[src/rtl/input_debouncer_pkg.sv]
// Shared types and helpers for the input debouncer.
package input_debouncer_pkg;

    typedef enum logic [0:0] {
        STABLE  = 1'b0,
        PENDING = 1'b1
    } deb_state_t;

    // Width of the per-channel mismatch counter: enough to hold 0..n.
    function automatic int cnt_width(input int n);
        return $clog2(n + 1);
    endfunction

endpackage

[src/rtl/input_debouncer_if.sv]
// Debouncer signal bundle: sampling enable and raw pads in, clean levels and pulses out.
interface input_debouncer_if #(
    parameter int CHANNELS = 2
);
    logic                sample_tick;
    logic [CHANNELS-1:0] raw_in;
    logic [CHANNELS-1:0] level_out;
    logic [CHANNELS-1:0] rise_out;
    logic [CHANNELS-1:0] fall_out;
    logic                changed;

    modport master (
        output sample_tick, raw_in,
        input  level_out, rise_out, fall_out, changed
    );

    modport slave (
        input  sample_tick, raw_in,
        output level_out, rise_out, fall_out, changed
    );
endinterface

[src/rtl/input_debouncer_channel.sv]
// Single-bit synchroniser, debounce FSM, counter and edge pulse registers.
module debounce_channel
    import input_debouncer_pkg::*;
#(
    parameter int SYNC_STAGES     = 2,
    parameter int DEBOUNCE_CYCLES = 4,
    parameter bit RESET_LEVEL     = 1'b0
) (
    input  logic clk,
    input  logic rst,
    input  logic sample_tick,
    input  logic raw,
    output logic level,
    output logic rise,
    output logic fall,
    output logic rise_nxt,
    output logic fall_nxt
);
    localparam int             CW       = cnt_width(DEBOUNCE_CYCLES);
    localparam logic [CW-1:0]  CNT_LAST = CW'(DEBOUNCE_CYCLES - 1);

    logic [SYNC_STAGES-1:0] sync_q;
    logic                   sync;
    deb_state_t             state_q, state_d;
    logic [CW-1:0]          cnt_q, cnt_d;
    logic                   level_q, level_d;
    logic                   rise_q, fall_q;
    logic                   mismatch;
    logic                   commit;

    // Synchroniser chain shifts every clock, independent of sample_tick.
    always_ff @(posedge clk) begin
        // NOTE: sequential state uses <= so every flop samples pre-edge values.
        if (rst) sync_q <= {SYNC_STAGES{RESET_LEVEL}};
        else     sync_q <= {sync_q[SYNC_STAGES-2:0], raw};
    end

    assign sync     = sync_q[SYNC_STAGES-1];
    assign mismatch = (sync != level_q);

    // Next-state logic: count ticked mismatches, drop back on a bounce, toggle on the last one.
    always_comb begin
        // NOTE: every output gets a default first so no path infers a latch.
        state_d  = state_q;
        cnt_d    = cnt_q;
        level_d  = level_q;
        commit   = 1'b0;
        rise_nxt = 1'b0;
        fall_nxt = 1'b0;
        case (state_q)
            STABLE: begin
                if (mismatch) begin
                    if (sample_tick) begin
                        // Entry cycle counts as the first mismatch when ticked.
                        if (DEBOUNCE_CYCLES == 1) begin
                            commit = 1'b1;
                        end else begin
                            state_d = PENDING;
                            cnt_d   = CW'(1);
                        end
                    end else begin
                        state_d = PENDING;
                        cnt_d   = '0;
                    end
                end
            end
            PENDING: begin
                if (!mismatch) begin
                    state_d = STABLE;
                    cnt_d   = '0;
                end else if (sample_tick) begin
                    if (cnt_q == CNT_LAST) commit = 1'b1;
                    else                   cnt_d  = cnt_q + CW'(1);
                end
            end
            default: begin
                state_d = STABLE;
                cnt_d   = '0;
            end
        endcase
        if (commit) begin
            level_d  = ~level_q;
            state_d  = STABLE;
            cnt_d    = '0;
            rise_nxt = ~level_q;
            fall_nxt = level_q;
        end
    end

    // FSM, counter, level and pulse registers; reset never produces a pulse.
    always_ff @(posedge clk) begin
        if (rst) begin
            state_q <= STABLE;
            cnt_q   <= '0;
            level_q <= RESET_LEVEL;
            rise_q  <= 1'b0;
            fall_q  <= 1'b0;
        end else begin
            state_q <= state_d;
            cnt_q   <= cnt_d;
            level_q <= level_d;
            rise_q  <= rise_nxt;
            fall_q  <= fall_nxt;
        end
    end

    assign level = level_q;
    assign rise  = rise_q;
    assign fall  = fall_q;
endmodule

[src/rtl/input_debouncer.sv]
// Multi-channel input debouncer: independent channels plus a combined change strobe.
module input_debouncer
    import input_debouncer_pkg::*;
#(
    parameter int CHANNELS        = 2,
    parameter int SYNC_STAGES     = 2,
    parameter int DEBOUNCE_CYCLES = 4,
    parameter bit RESET_LEVEL     = 1'b0
) (
    input logic               clk,
    input logic               rst,
    input_debouncer_if.slave  bus
);
    logic [CHANNELS-1:0] level_w;
    logic [CHANNELS-1:0] rise_w;
    logic [CHANNELS-1:0] fall_w;
    logic [CHANNELS-1:0] rise_nxt_w;
    logic [CHANNELS-1:0] fall_nxt_w;
    logic                changed_q;

    for (genvar i = 0; i < CHANNELS; i++) begin : g_ch
        debounce_channel #(
            .SYNC_STAGES     (SYNC_STAGES),
            .DEBOUNCE_CYCLES (DEBOUNCE_CYCLES),
            .RESET_LEVEL     (RESET_LEVEL)
        ) u_ch (
            .clk         (clk),
            .rst         (rst),
            .sample_tick (bus.sample_tick),
            .raw         (bus.raw_in[i]),
            .level       (level_w[i]),
            .rise        (rise_w[i]),
            .fall        (fall_w[i]),
            .rise_nxt    (rise_nxt_w[i]),
            .fall_nxt    (fall_nxt_w[i])
        );
    end

    // Change strobe registered from the pulse next-values so it lines up with the pulses.
    always_ff @(posedge clk) begin
        if (rst) changed_q <= 1'b0;
        else     changed_q <= |(rise_nxt_w | fall_nxt_w);
    end

    assign bus.level_out = level_w;
    assign bus.rise_out  = rise_w;
    assign bus.fall_out  = fall_w;
    assign bus.changed   = changed_q;
endmodule

[src/flat_wrapper.sv]
// flat-port wrapper written by rule: the top's interface ports become plain ports
module input_debouncer_flat import input_debouncer_pkg::*;
#(
    parameter int CHANNELS        = 2,
    parameter int SYNC_STAGES     = 2,
    parameter int DEBOUNCE_CYCLES = 4,
    parameter bit RESET_LEVEL     = 1'b0
)
  (clk, rst, bus_sample_tick, bus_raw_in, bus_level_out, bus_rise_out, bus_fall_out, bus_changed);
  input_debouncer_if #(.CHANNELS(CHANNELS)) bus_i ();
  input logic clk;
  input logic rst;
  input wire logic [$bits(bus_i.sample_tick)-1:0] bus_sample_tick;
  input wire logic [$bits(bus_i.raw_in)-1:0] bus_raw_in;
  output wire logic [$bits(bus_i.level_out)-1:0] bus_level_out;
  output wire logic [$bits(bus_i.rise_out)-1:0] bus_rise_out;
  output wire logic [$bits(bus_i.fall_out)-1:0] bus_fall_out;
  output wire logic [$bits(bus_i.changed)-1:0] bus_changed;
  assign bus_i.sample_tick = bus_sample_tick;
  assign bus_i.raw_in = bus_raw_in;
  assign bus_level_out = bus_i.level_out;
  assign bus_rise_out = bus_i.rise_out;
  assign bus_fall_out = bus_i.fall_out;
  assign bus_changed = bus_i.changed;
  input_debouncer #(.CHANNELS(CHANNELS), .SYNC_STAGES(SYNC_STAGES), .DEBOUNCE_CYCLES(DEBOUNCE_CYCLES), .RESET_LEVEL(RESET_LEVEL)) u_core (.clk(clk), .rst(rst), .bus(bus_i));
endmodule
[config.mk]
export PLATFORM = asap7
export DESIGN_NAME = input_debouncer_flat
export DESIGN_NICKNAME = d
export VERILOG_FILES = /design/src/rtl/input_debouncer_pkg.sv /design/src/rtl/input_debouncer_if.sv /design/src/rtl/input_debouncer_channel.sv /design/src/rtl/input_debouncer.sv /design/src/flat_wrapper.sv
export SDC_FILE = /design/constraint.sdc
export NUM_CORES = 1
export LEC_CHECK = 0
export BUFFER_PORTS_ARGS = -buffer_cell BUFx4_ASAP7_75t_R
export CORE_MARGIN = 2
export CORE_UTILIZATION = 47
export CORNER = TC
export CTS_CLUSTER_DIAMETER = 40
export CTS_CLUSTER_SIZE = 14
export DETAILED_ROUTE_END_ITERATION = 12
export GPL_TIMING_DRIVEN = 1
export PLACE_DENSITY = 0.68
export SLEW_MARGIN = 10
export SYNTH_ARGS = -nofsm -noshare
export SYNTH_HDL_FRONTEND = slang
export SYNTH_SLANG_ARGS = --single-unit
[constraint.sdc]
# times in ps, capacitances in fF
create_clock -name clk -period 290 [get_ports clk]
set_input_delay 58 -clock clk [delete_from_list [all_inputs] [get_ports clk]]
set_output_delay 58 -clock clk [all_outputs]
set_load 5 [all_outputs]
After elaboration in Yosys (flattened, before gate mapping)

Cells that the tools add are included.

Output and inout bits: 7
Flip-flop bits (word level): 19
Input bits: 5
Logic and storage cells: 60

Bitwise gates (word level): 5
Add/subtract/negate cells: 2
Reductions and logical operators: 5
Multiplexer cells: 25
Eq/ne operators: 10

Operators by type and width:

| cell                | count |
|---|---|
| $mux 3              | 8 |
| $mux 1              | 15 |
| $ne 3x3->1 const B  | 4 |
| $pmux 3 s2          | 2 |
| $add 3x1->3 const B | 2 |
| $eq 3x2->1 const B  | 2 |
| $reduce_and 3->1    | 2 |
| $reduce_or 2->1     | 3 |
| $ne 2x2->1 const B  | 2 |
| $not 1->1           | 4 |
| $ne 1x1->1          | 2 |
| $or 2x2->2          | 1 |

Longest topological paths before layout

Gate-level depths: netlist of run 1.

Word-level depth: 8
Gate-level depth with buffers: 4
Depth with buffers taken out: 4

By module

A second synthesis of run 1 with hierarchy kept.

Cell total of the unflattened synthesis: 93
Area total of the unflattened synthesis: 12.495 um^2

Modules (own cells, without submodules):

| module           | area an instance (um^2) | cells each | times used | sequential area each (um^2) |
|---|---|---|---|---|
| debounce_channel | 5.934                   | 44         | 2          | 2.624 |
| input_debouncer  | 0.627                   | 5          | 1          | 0.292 |

Worst setup path before layout of run 1

Ideal clock, no wire load.

Path type: register to register
Start: reg u_core.g_ch[1].u_ch.level_q
End: reg u_core.changed_q, in the netlist u_core.bus.changed
Clock period less this slack: 238.4 ps
Data required time: 269.8 ps
Setup time: 20.2 ps
Stages on the path, launching flop included: 5
Buffers on the path: 0
Path slack: 51.6 ps
Arrival: 218.2 ps
Cell sequence: DFFHQNx1 XNOR2x1 OR5x1 OR2x6 NAND2x2

Cells in the longest elaborated chain, start to end: 6
Elaborated cells on any way between the ends: 8
Classes of those cells: 1 x eq/ne; 4 x mux; 2 x bitwise; 1 x reduce/logical

RTL lines:

| element                  | line                           | RTL |
|---|---|---|
| start: declaration       | input_debouncer_channel.sv:26  | `logic level_q, level_d;` |
| start signal: assignment | input_debouncer_channel.sv:101 | `level_q <= level_d;` |
| $ne 1x1->1               | input_debouncer_channel.sv:39  | `assign mismatch = (sync != level_q);` |
| $mux 1                   | input_debouncer_channel.sv:68  | `if (!mismatch) begin` |
| $mux 1                   | input_debouncer_channel.sv:50  | `case (state_q)` |
| $mux 1                   | input_debouncer_channel.sv:81  | `if (commit) begin` |
| $or 2x2->2 (*)           | input_debouncer.sv:42          | `else changed_q <= \|(rise_nxt_w \| fall_nxt_w);` |
| $reduce_or 2->1 (*)      | input_debouncer.sv:42          |  |
| end signal: assignment   | input_debouncer.sv:42          |  |
| end: declaration         | input_debouncer.sv:19          | `logic changed_q;` |

Mark *: on every way between the ends. The rest lies on a longest branch, timed or not.
A chain may end at the register's enable or synchronous reset.

Final worst setup path of run 1

Start: reg u_core.g_ch[1].u_ch.level_q
End: out bus_level_out[1]

RTL lines:

| element          | line               | RTL |
|---|---|---|
| end: declaration | flat_wrapper.sv:15 | `output wire logic [$bits(bus_i.level_out)-1:0] bus_level_out;` |

No word-level cell between the ends.

==> impl_metrics.csv, run 1 <==
group,metric,value,unit
setup_path,rrSetupSlack,46,ps
place,io_buffers,11,
place,dp.cells,132,
final_layout,final_core_util,0.5895,
floorplan,start_util,0.5117,
setup_path,critPathKind,"reg -> out",
timing,rsz0062_at_grt,"no",
timing,worst_slack,29.91,ps
power_and_ir_drop,clockPowerShare,0.353,
min_path,hp-class,"in -> reg",
synth,synth_top_cell_by_area,"DFFHQNx1",
routing,vias,713,
power_and_ir_drop,power_leakage,13.86,nW
setup_path,cp-startpoint,"u_core.g_ch[1].u_ch.level$_SDFFE_PP0P_",
timing,fin_skew,4.163,ps
place,dpl.hpwl,135.5,microns
setup_path,cp-end-kind,"output pin",
setup_path,worst-path-max-fanout,4,
clock_tree,postCtsSetupBuffers,0,
setup_path,r2r_cells,4,
setup_path,start_kind,"flip-flop",
synth,synthTopCellsByArea,"DFFHQNx1, XNOR2x1, BUFx2",
timing,tightest_slew,75.54,ps
power_and_ir_drop,power.switching,0.02863,mW
power_and_ir_drop,combPwrFrac,0.060,
final_layout,instances_no_fill,136,
final_layout,final_area,14.70,sq um
timing,setup_tns,0,ps
floorplan,die_h,9.209,microns
power_and_ir_drop,swShare,0.2102,
clock_tree,cts_root_buf,"BUFx2",
clock_tree,ctsHoldBuffers,0,
floorplan,core,24.93,sq um
synth,synth.avg_cell_area,0.1357,sq um
routing,initialDrtViolationCount,11,
final_layout,final.fill_count,126,
grt,grt_pass1_wl,288,microns
min_path,holdPathEnd,"u_core.g_ch[1].u_ch.sync_q[1]$_SDFF_PP0_",
power_and_ir_drop,p_total,0.1362,mW
clock_tree,clkSlewWorstSetupHoldPaths,32,ps
clock_tree,htreeDepth,1,
grt,grt_pass1_vias,634,
min_path,hold_start,"rst",
clock_tree,cts-buffers-inserted,3,
setup_path,cp.arrival,202,ps
setup_path,path_cells,"INVx1 -> BUFx4",
routing,drt_wl_total,167,microns
routing,m2_length,75,microns
grt,gr-total-overflow,0,
clock_tree,cts_tree,"done",
synth,syn-num-nets,99,
synth,yosysSeqAreaShare,0.4343,
setup_path,cp.required,232,ps
power_and_ir_drop,pwr-share-seq,0.587,
clock_tree,cts_num_sinks,19,
final_layout,diodes,0,
final_layout,fin_nets,106,
setup_path,cp_slowest_stage_delay,77,ps
timing,period_needed,260.1,ps
synth,synth_cells,94,
power_and_ir_drop,vdd_drop_max,0.004519,V
timing,slew_headroom,0.7639,
final_layout,layout_common_cells,"DFFHQNx1, INVx1, BUFx4, AND3x1, OR4x1",
final_layout,drive_above_1_share,0.3700,
place,pre_cts_ws,44.57,ps
setup_path,reg2reg_from,"u_core.g_ch[1].u_ch.level$_SDFFE_PP0P_",
power_and_ir_drop,power.density,9267,nW/um^2
min_path,hold_depth,2,
final_layout,mostFrequentLayoutCell,"DFFHQNx1",
synth,ys_ff_latch,19,
clock_tree,worstSkewPairLatency,45,ps
place,routabilityCongestion,0.4850,
routing,routed-wl-m4,19,microns
floorplan,row_count,18,
routing,wl_per_cell,1.228,microns
routing,dr_wl_m3,71,microns
place,place_area,14.27,sq um
grt,grt_use_total,0.02547,
final_layout,area_growth,15.20,%
routing,viasPerCell,5.243,
floorplan,pin_count,12,
floorplan,die_x,9.209,microns
clock_tree,post_cts_resized,0,
timing,hold_ws,28.70,ps
routing,drt-pass1-iter-count,2,
run,maxCapViolCount,0,
timing,setup_violations,0,
synth,yosysUniqueCellTypes,23,
grt,grt_max_degree,13,
run_status,status,"finished clean",
setup_path,cpMaxStageDelayCell,"DFFHQNx1",
routing,antenna_left,0,
timing,drv_slew,0,
floorplan,fp.dieArea,84.81,sq um
timing,min_period_over_period,0.8969,
synth,synth_top_area_frac,0.4343,
synth,yosys_warnings,1,
power_and_ir_drop,internal_power,0.1076,mW
setup_path,reg2reg_to,"u_core.bus.changed$_SDFF_PP0_",
timing,hold_viol_final,0,
routing,drc,0,
timing,maxClockFrequency,3.845,GHz
clock_tree,max-clock-path-buffers,2,
synth,synth_area,12.76,sq um
[layout make-up]
class,count,area (sq um),share of cell area
flip-flops and latches,19,5.540,0.3770
multi-input cells,51,5.905,0.4018
repair buffers,11,1.123,0.07639
clock buffers,4,0.4228,0.02877
well taps,36,1.050,0.07143
inverters,15,0.6561,0.04464
[cells by family after synthesis]
family / Yosys count / share of synthesized area
compound gates: 8 / 0.07086
simple gates: 35 / 0.2869
xor+xnor: 8 / 0.1051
flops: 19 / 0.4343
buf+inv: 24 / 0.1029
[critical path: cells and delay by family (launching register included)]
kind,cells,cell delay [ps]
flip-flops,1,77
buffers and inverters,2,78
[Yosys cell counts, drive strengths merged]
master	count
OAI21	1
XOR2	2
INV	15
AND2	4
OA21	2
BUF	9
NAND2	2
NOR2	7
AOI21	2
OR5	2
OR2	5
AND3	5
XNOR2	6
OA211	3
AND5	1
DFFHQN	19
OR4	5
AND4	2
OR3	2
[flip-flops by register name, indices dropped and copies added (netlist names)]
name and count:
u_core.g_ch.u_ch.sync_q 4, u_core.g_ch.u_ch.cnt_q 6, u_core.g_ch.u_ch.rise 2, u_core.bus.changed 1
u_core.g_ch.u_ch.fall 2, u_core.g_ch.u_ch.level 2, u_core.g_ch.u_ch.state_q 2
[worst max-delay path by stage]
stage,depth (start not counted),slack [ps],end
floorplan,4,52,u_core.bus.changed$_SDFF_PP0_
global placement,4,47,u_core.bus.changed$_SDFF_PP0_
detailed placement,4,45,u_core.bus.changed$_SDFF_PP0_
CTS,2,29,bus_level_out[1]
global route,2,22,bus_level_out[1]
finish,2,30,bus_level_out[1]
[power groups by stage]
stage	logic, mW	registers (mW)	clock network, mW
finish	0.00814	0.0800	0.0481
global route	0.00860	0.0800	0.0510
CTS	0.00820	0.0800	0.0487
detailed placement	0.00818	0.0834	0
global placement	0.00807	0.0833	0
floorplan	0.00623	0.0828	0
[metal layers]
layer	global-route usage	share of wire
M2	0.05979	0.45
M6	0	0
M3	0.04136	0.43
M5	0.002848	0.0060
M4	0.02157	0.11
M7	0	0
No activity file was read; power rests on OpenSTA's default activity.
==> run 2: changes to the inputs <==
ABC_AREA = 1   (was unset)
PLACE_DENSITY = 0.67   (was 0.68)
==> run 2 against run 1 <==
Sequential share of layout area fell by 7.6 points. Register-to-register slack improved by 21 ps. Final cell count rose by 32%. Critical endpoint unchanged. Synthesized cell count rose by 41%. Final area rose by 25%. Sequential cell count did not move. Utilization fell by 3.2 points. Count of clock-buffer cells in the layout did not move. Sequential power rose by 2%. Die area rose by 15%.
==> impl_metrics.csv, run 2 <==
group,metric,value,unit
grt,grt_max_degree,13,
final_layout,largest_reg_flops,6,
synth,ys_ff_latch,19,
min_path,holdPathEnd,"u_core.g_ch[0].u_ch.level$_SDFFE_PP0P_",
final_layout,diodes,0,
power_and_ir_drop,power.switching,0.03893,mW
final_layout,regMostFlops,"u_core.g_ch.u_ch.cnt_q",
setup_path,r2r_cells,5,
floorplan,die_x,9.891,microns
routing,viasPerCell,4.961,
clock_tree,post_cts_resized,0,
floorplan,die_h,9.891,microns
place,routabilityCongestion,0.4951,
run,maxCapViolCount,0,
final_layout,drive_above_1_share,0.2536,
final_layout,reg_top3,"u_core.g_ch.u_ch.cnt_q: 6 flops, u_core.g_ch.u_ch.sync_q: 4 flops",
clock_tree,cts-buffers-inserted,3,
final_layout,fin_nets,144,
final_layout,mostFrequentLayoutCell,"NAND2x1",
min_path,hold_depth,2,
setup_path,path_cells,"INVx2 -> BUFx4",
setup_path,cp-end-kind,"output pin",
place,pre_cts_ws,70.37,ps
routing,initialDrtViolationCount,6,
setup_path,reg2reg_to,"u_core.g_ch[0].u_ch.cnt_q[0]$_SDFFE_PP0P_",
routing,vias,893,
power_and_ir_drop,power_leakage,15.57,nW
timing,hold_viol_final,0,
clock_tree,clkSlewWorstSetupHoldPaths,38,ps
timing,rsz0062_at_grt,"no",
run_status,status,"finished clean",
routing,drt-pass1-iter-count,2,
synth,synth_top_cell_by_area,"DFFHQNx1",
final_layout,area_growth,12.96,%
synth,synthFlopType,"DFFHQNx1",
grt,grt_use_total,0.02888,
power_and_ir_drop,vdd_drop_max,0.007605,V
clock_tree,cts_num_sinks,19,
grt,grt_pass1_wl,369,microns
place,place_area,17.77,sq um
setup_path,cpMaxStageDelayCell,"DFFHQNx1",
place,dpl.hpwl,180.8,microns
synth,synthArstFlopShare,0,
setup_path,crit_family,"flip-flops",
synth,yosys_warnings,1,
clock_tree,ctsHoldBuffers,0,
min_path,hp-class,"in -> reg",
power_and_ir_drop,swShare,0.2297,
final_layout,layout_common_cells,"NAND2x1, DFFHQNx1, NOR2x1, INVx1, AOI21x1",
setup_path,worst-path-max-fanout,5,
final_layout,final_area,18.43,sq um
setup_path,reg2reg_from,"u_core.g_ch[0].u_ch.level$_SDFFE_PP0P_",
grt,gr-total-overflow,0,
floorplan,fp.dieArea,97.83,sq um
floorplan,start_util,0.4934,
synth,yosysSeqAreaShare,0.3396,
clock_tree,worstSkewPairLatency,48,ps
setup_path,start_kind,"flip-flop",
routing,drt_wl_total,211,microns
floorplan,row_count,21,
timing,tightest_slew,75.46,ps
power_and_ir_drop,power.density,9195,nW/um^2
clock_tree,postCtsSetupBuffers,0,
place,dp.cells,176,
timing,hold_ws,27.21,ps
power_and_ir_drop,clockPowerShare,0.421,
power_and_ir_drop,internal_power,0.1305,mW
grt,grt_pass1_vias,917,
setup_path,cp.arrival,196,ps
place,io_buffers,11,
setup_path,rrSetupSlack,67,ps
synth,yosysUniqueCellTypes,18,
timing,setup_tns,0,ps
setup_path,cp_slowest_stage_delay,81,ps
clock_tree,htreeDepth,1,
timing,drv_slew,0,
power_and_ir_drop,pwr-share-seq,0.480,
synth,yosysMostFrequentCell,"NAND2x1",
routing,antenna_left,0,
final_layout,instances_no_fill,180,
timing,min_period_over_period,0.8771,
clock_tree,cts_tree,"done",
power_and_ir_drop,combPwrFrac,0.099,
floorplan,pin_count,12,
setup_path,cp.required,232,ps
timing,slew_headroom,0.7642,
clock_tree,cts_root_buf,"BUFx2",
timing,worst_slack,35.63,ps
setup_path,worst-path-buf-inv,2,
synth,synthTopCellsByCount,"NAND2x1, DFFHQNx1, NOR2x1",
power_and_ir_drop,p_total,0.1695,mW
synth,synth_area,16.32,sq um
synth,syn-num-nets,138,
synth,synth_top_area_frac,0.3396,
routing,wl_per_cell,1.172,microns
synth,synth.avg_cell_area,0.1227,sq um
min_path,hold_start,"rst",
timing,period_needed,254.4,ps
timing,maxClockFrequency,3.931,GHz
floorplan,core,33.07,sq um
final_layout,final_core_util,0.5573,
setup_path,critPathKind,"reg -> out",
synth,synth_cells,133,
clock_tree,max-clock-path-buffers,2,
routing,drc,0,
timing,fin_skew,4.812,ps
timing,setup_violations,0,
synth,synthTopCellsByArea,"DFFHQNx1, NAND2x1, NOR2x1",
-- run 2: area by class of cell --
type / instances / area [sq um]
fill: 184 / 14.64
multi-input combinational: 83 / 8.894
sequential: 19 / 5.540
tap: 42 / 1.225
timing repair buffer: 11 / 1.123
inverter: 21 / 0.9914
clock buffer: 4 / 0.6561
-- run 2: kinds of logic (layout without fill, tap and decap cells) --
kind of cell              Yosys count  in the layout  synth area share
AOI/OAI and AO/OA                  22             22            0.1573
and+or+nand+nor                    53             53            0.3074
DFF                                19             19            0.3396
xor gates and xnor gates            8              8           0.08043
buffers and inverters              31             36            0.1153
-- run 2: worst max-delay path by stage --
stage	startpoint	to	slack, ps	cells past startpoint
floorplan	u_core.g_ch[0].u_ch.level$_SDFFE_PP0P_	u_core.g_ch[0].u_ch.cnt_q[2]$_SDFFE_PP0P_	94	6
global placement	u_core.g_ch[0].u_ch.level$_SDFFE_PP0P_	u_core.g_ch[0].u_ch.cnt_q[0]$_SDFFE_PP0P_	70	5
detailed placement	u_core.g_ch[0].u_ch.level$_SDFFE_PP0P_	u_core.g_ch[0].u_ch.cnt_q[0]$_SDFFE_PP0P_	70	5
CTS	u_core.g_ch[1].u_ch.level$_SDFFE_PP0P_	bus_level_out[1]	33	2
global route	u_core.g_ch[0].u_ch.level$_SDFFE_PP0P_	bus_level_out[0]	27	2
finish	u_core.g_ch[1].u_ch.level$_SDFFE_PP0P_	bus_level_out[1]	36	2
-- run 2: layer usage --
layer,up-vias,wire length [microns],track usage
M7,-,0,0
M6,0,0,0
M5,0,9,0.01501
M4,13,12,0.01475
M3,21,109,0.05928
M2,461,79,0.05237
M1,398,-,-
-- run 2: power by group through the flow --
stage               clock network, mW  logic [mW]  registers, mW
floorplan                           0      0.0149         0.0846
global placement                    0      0.0168         0.0848
detailed placement                  0      0.0169         0.0848
CTS                            0.0728      0.0170         0.0813
global route                   0.0743      0.0176         0.0814
finish                         0.0714      0.0168         0.0813
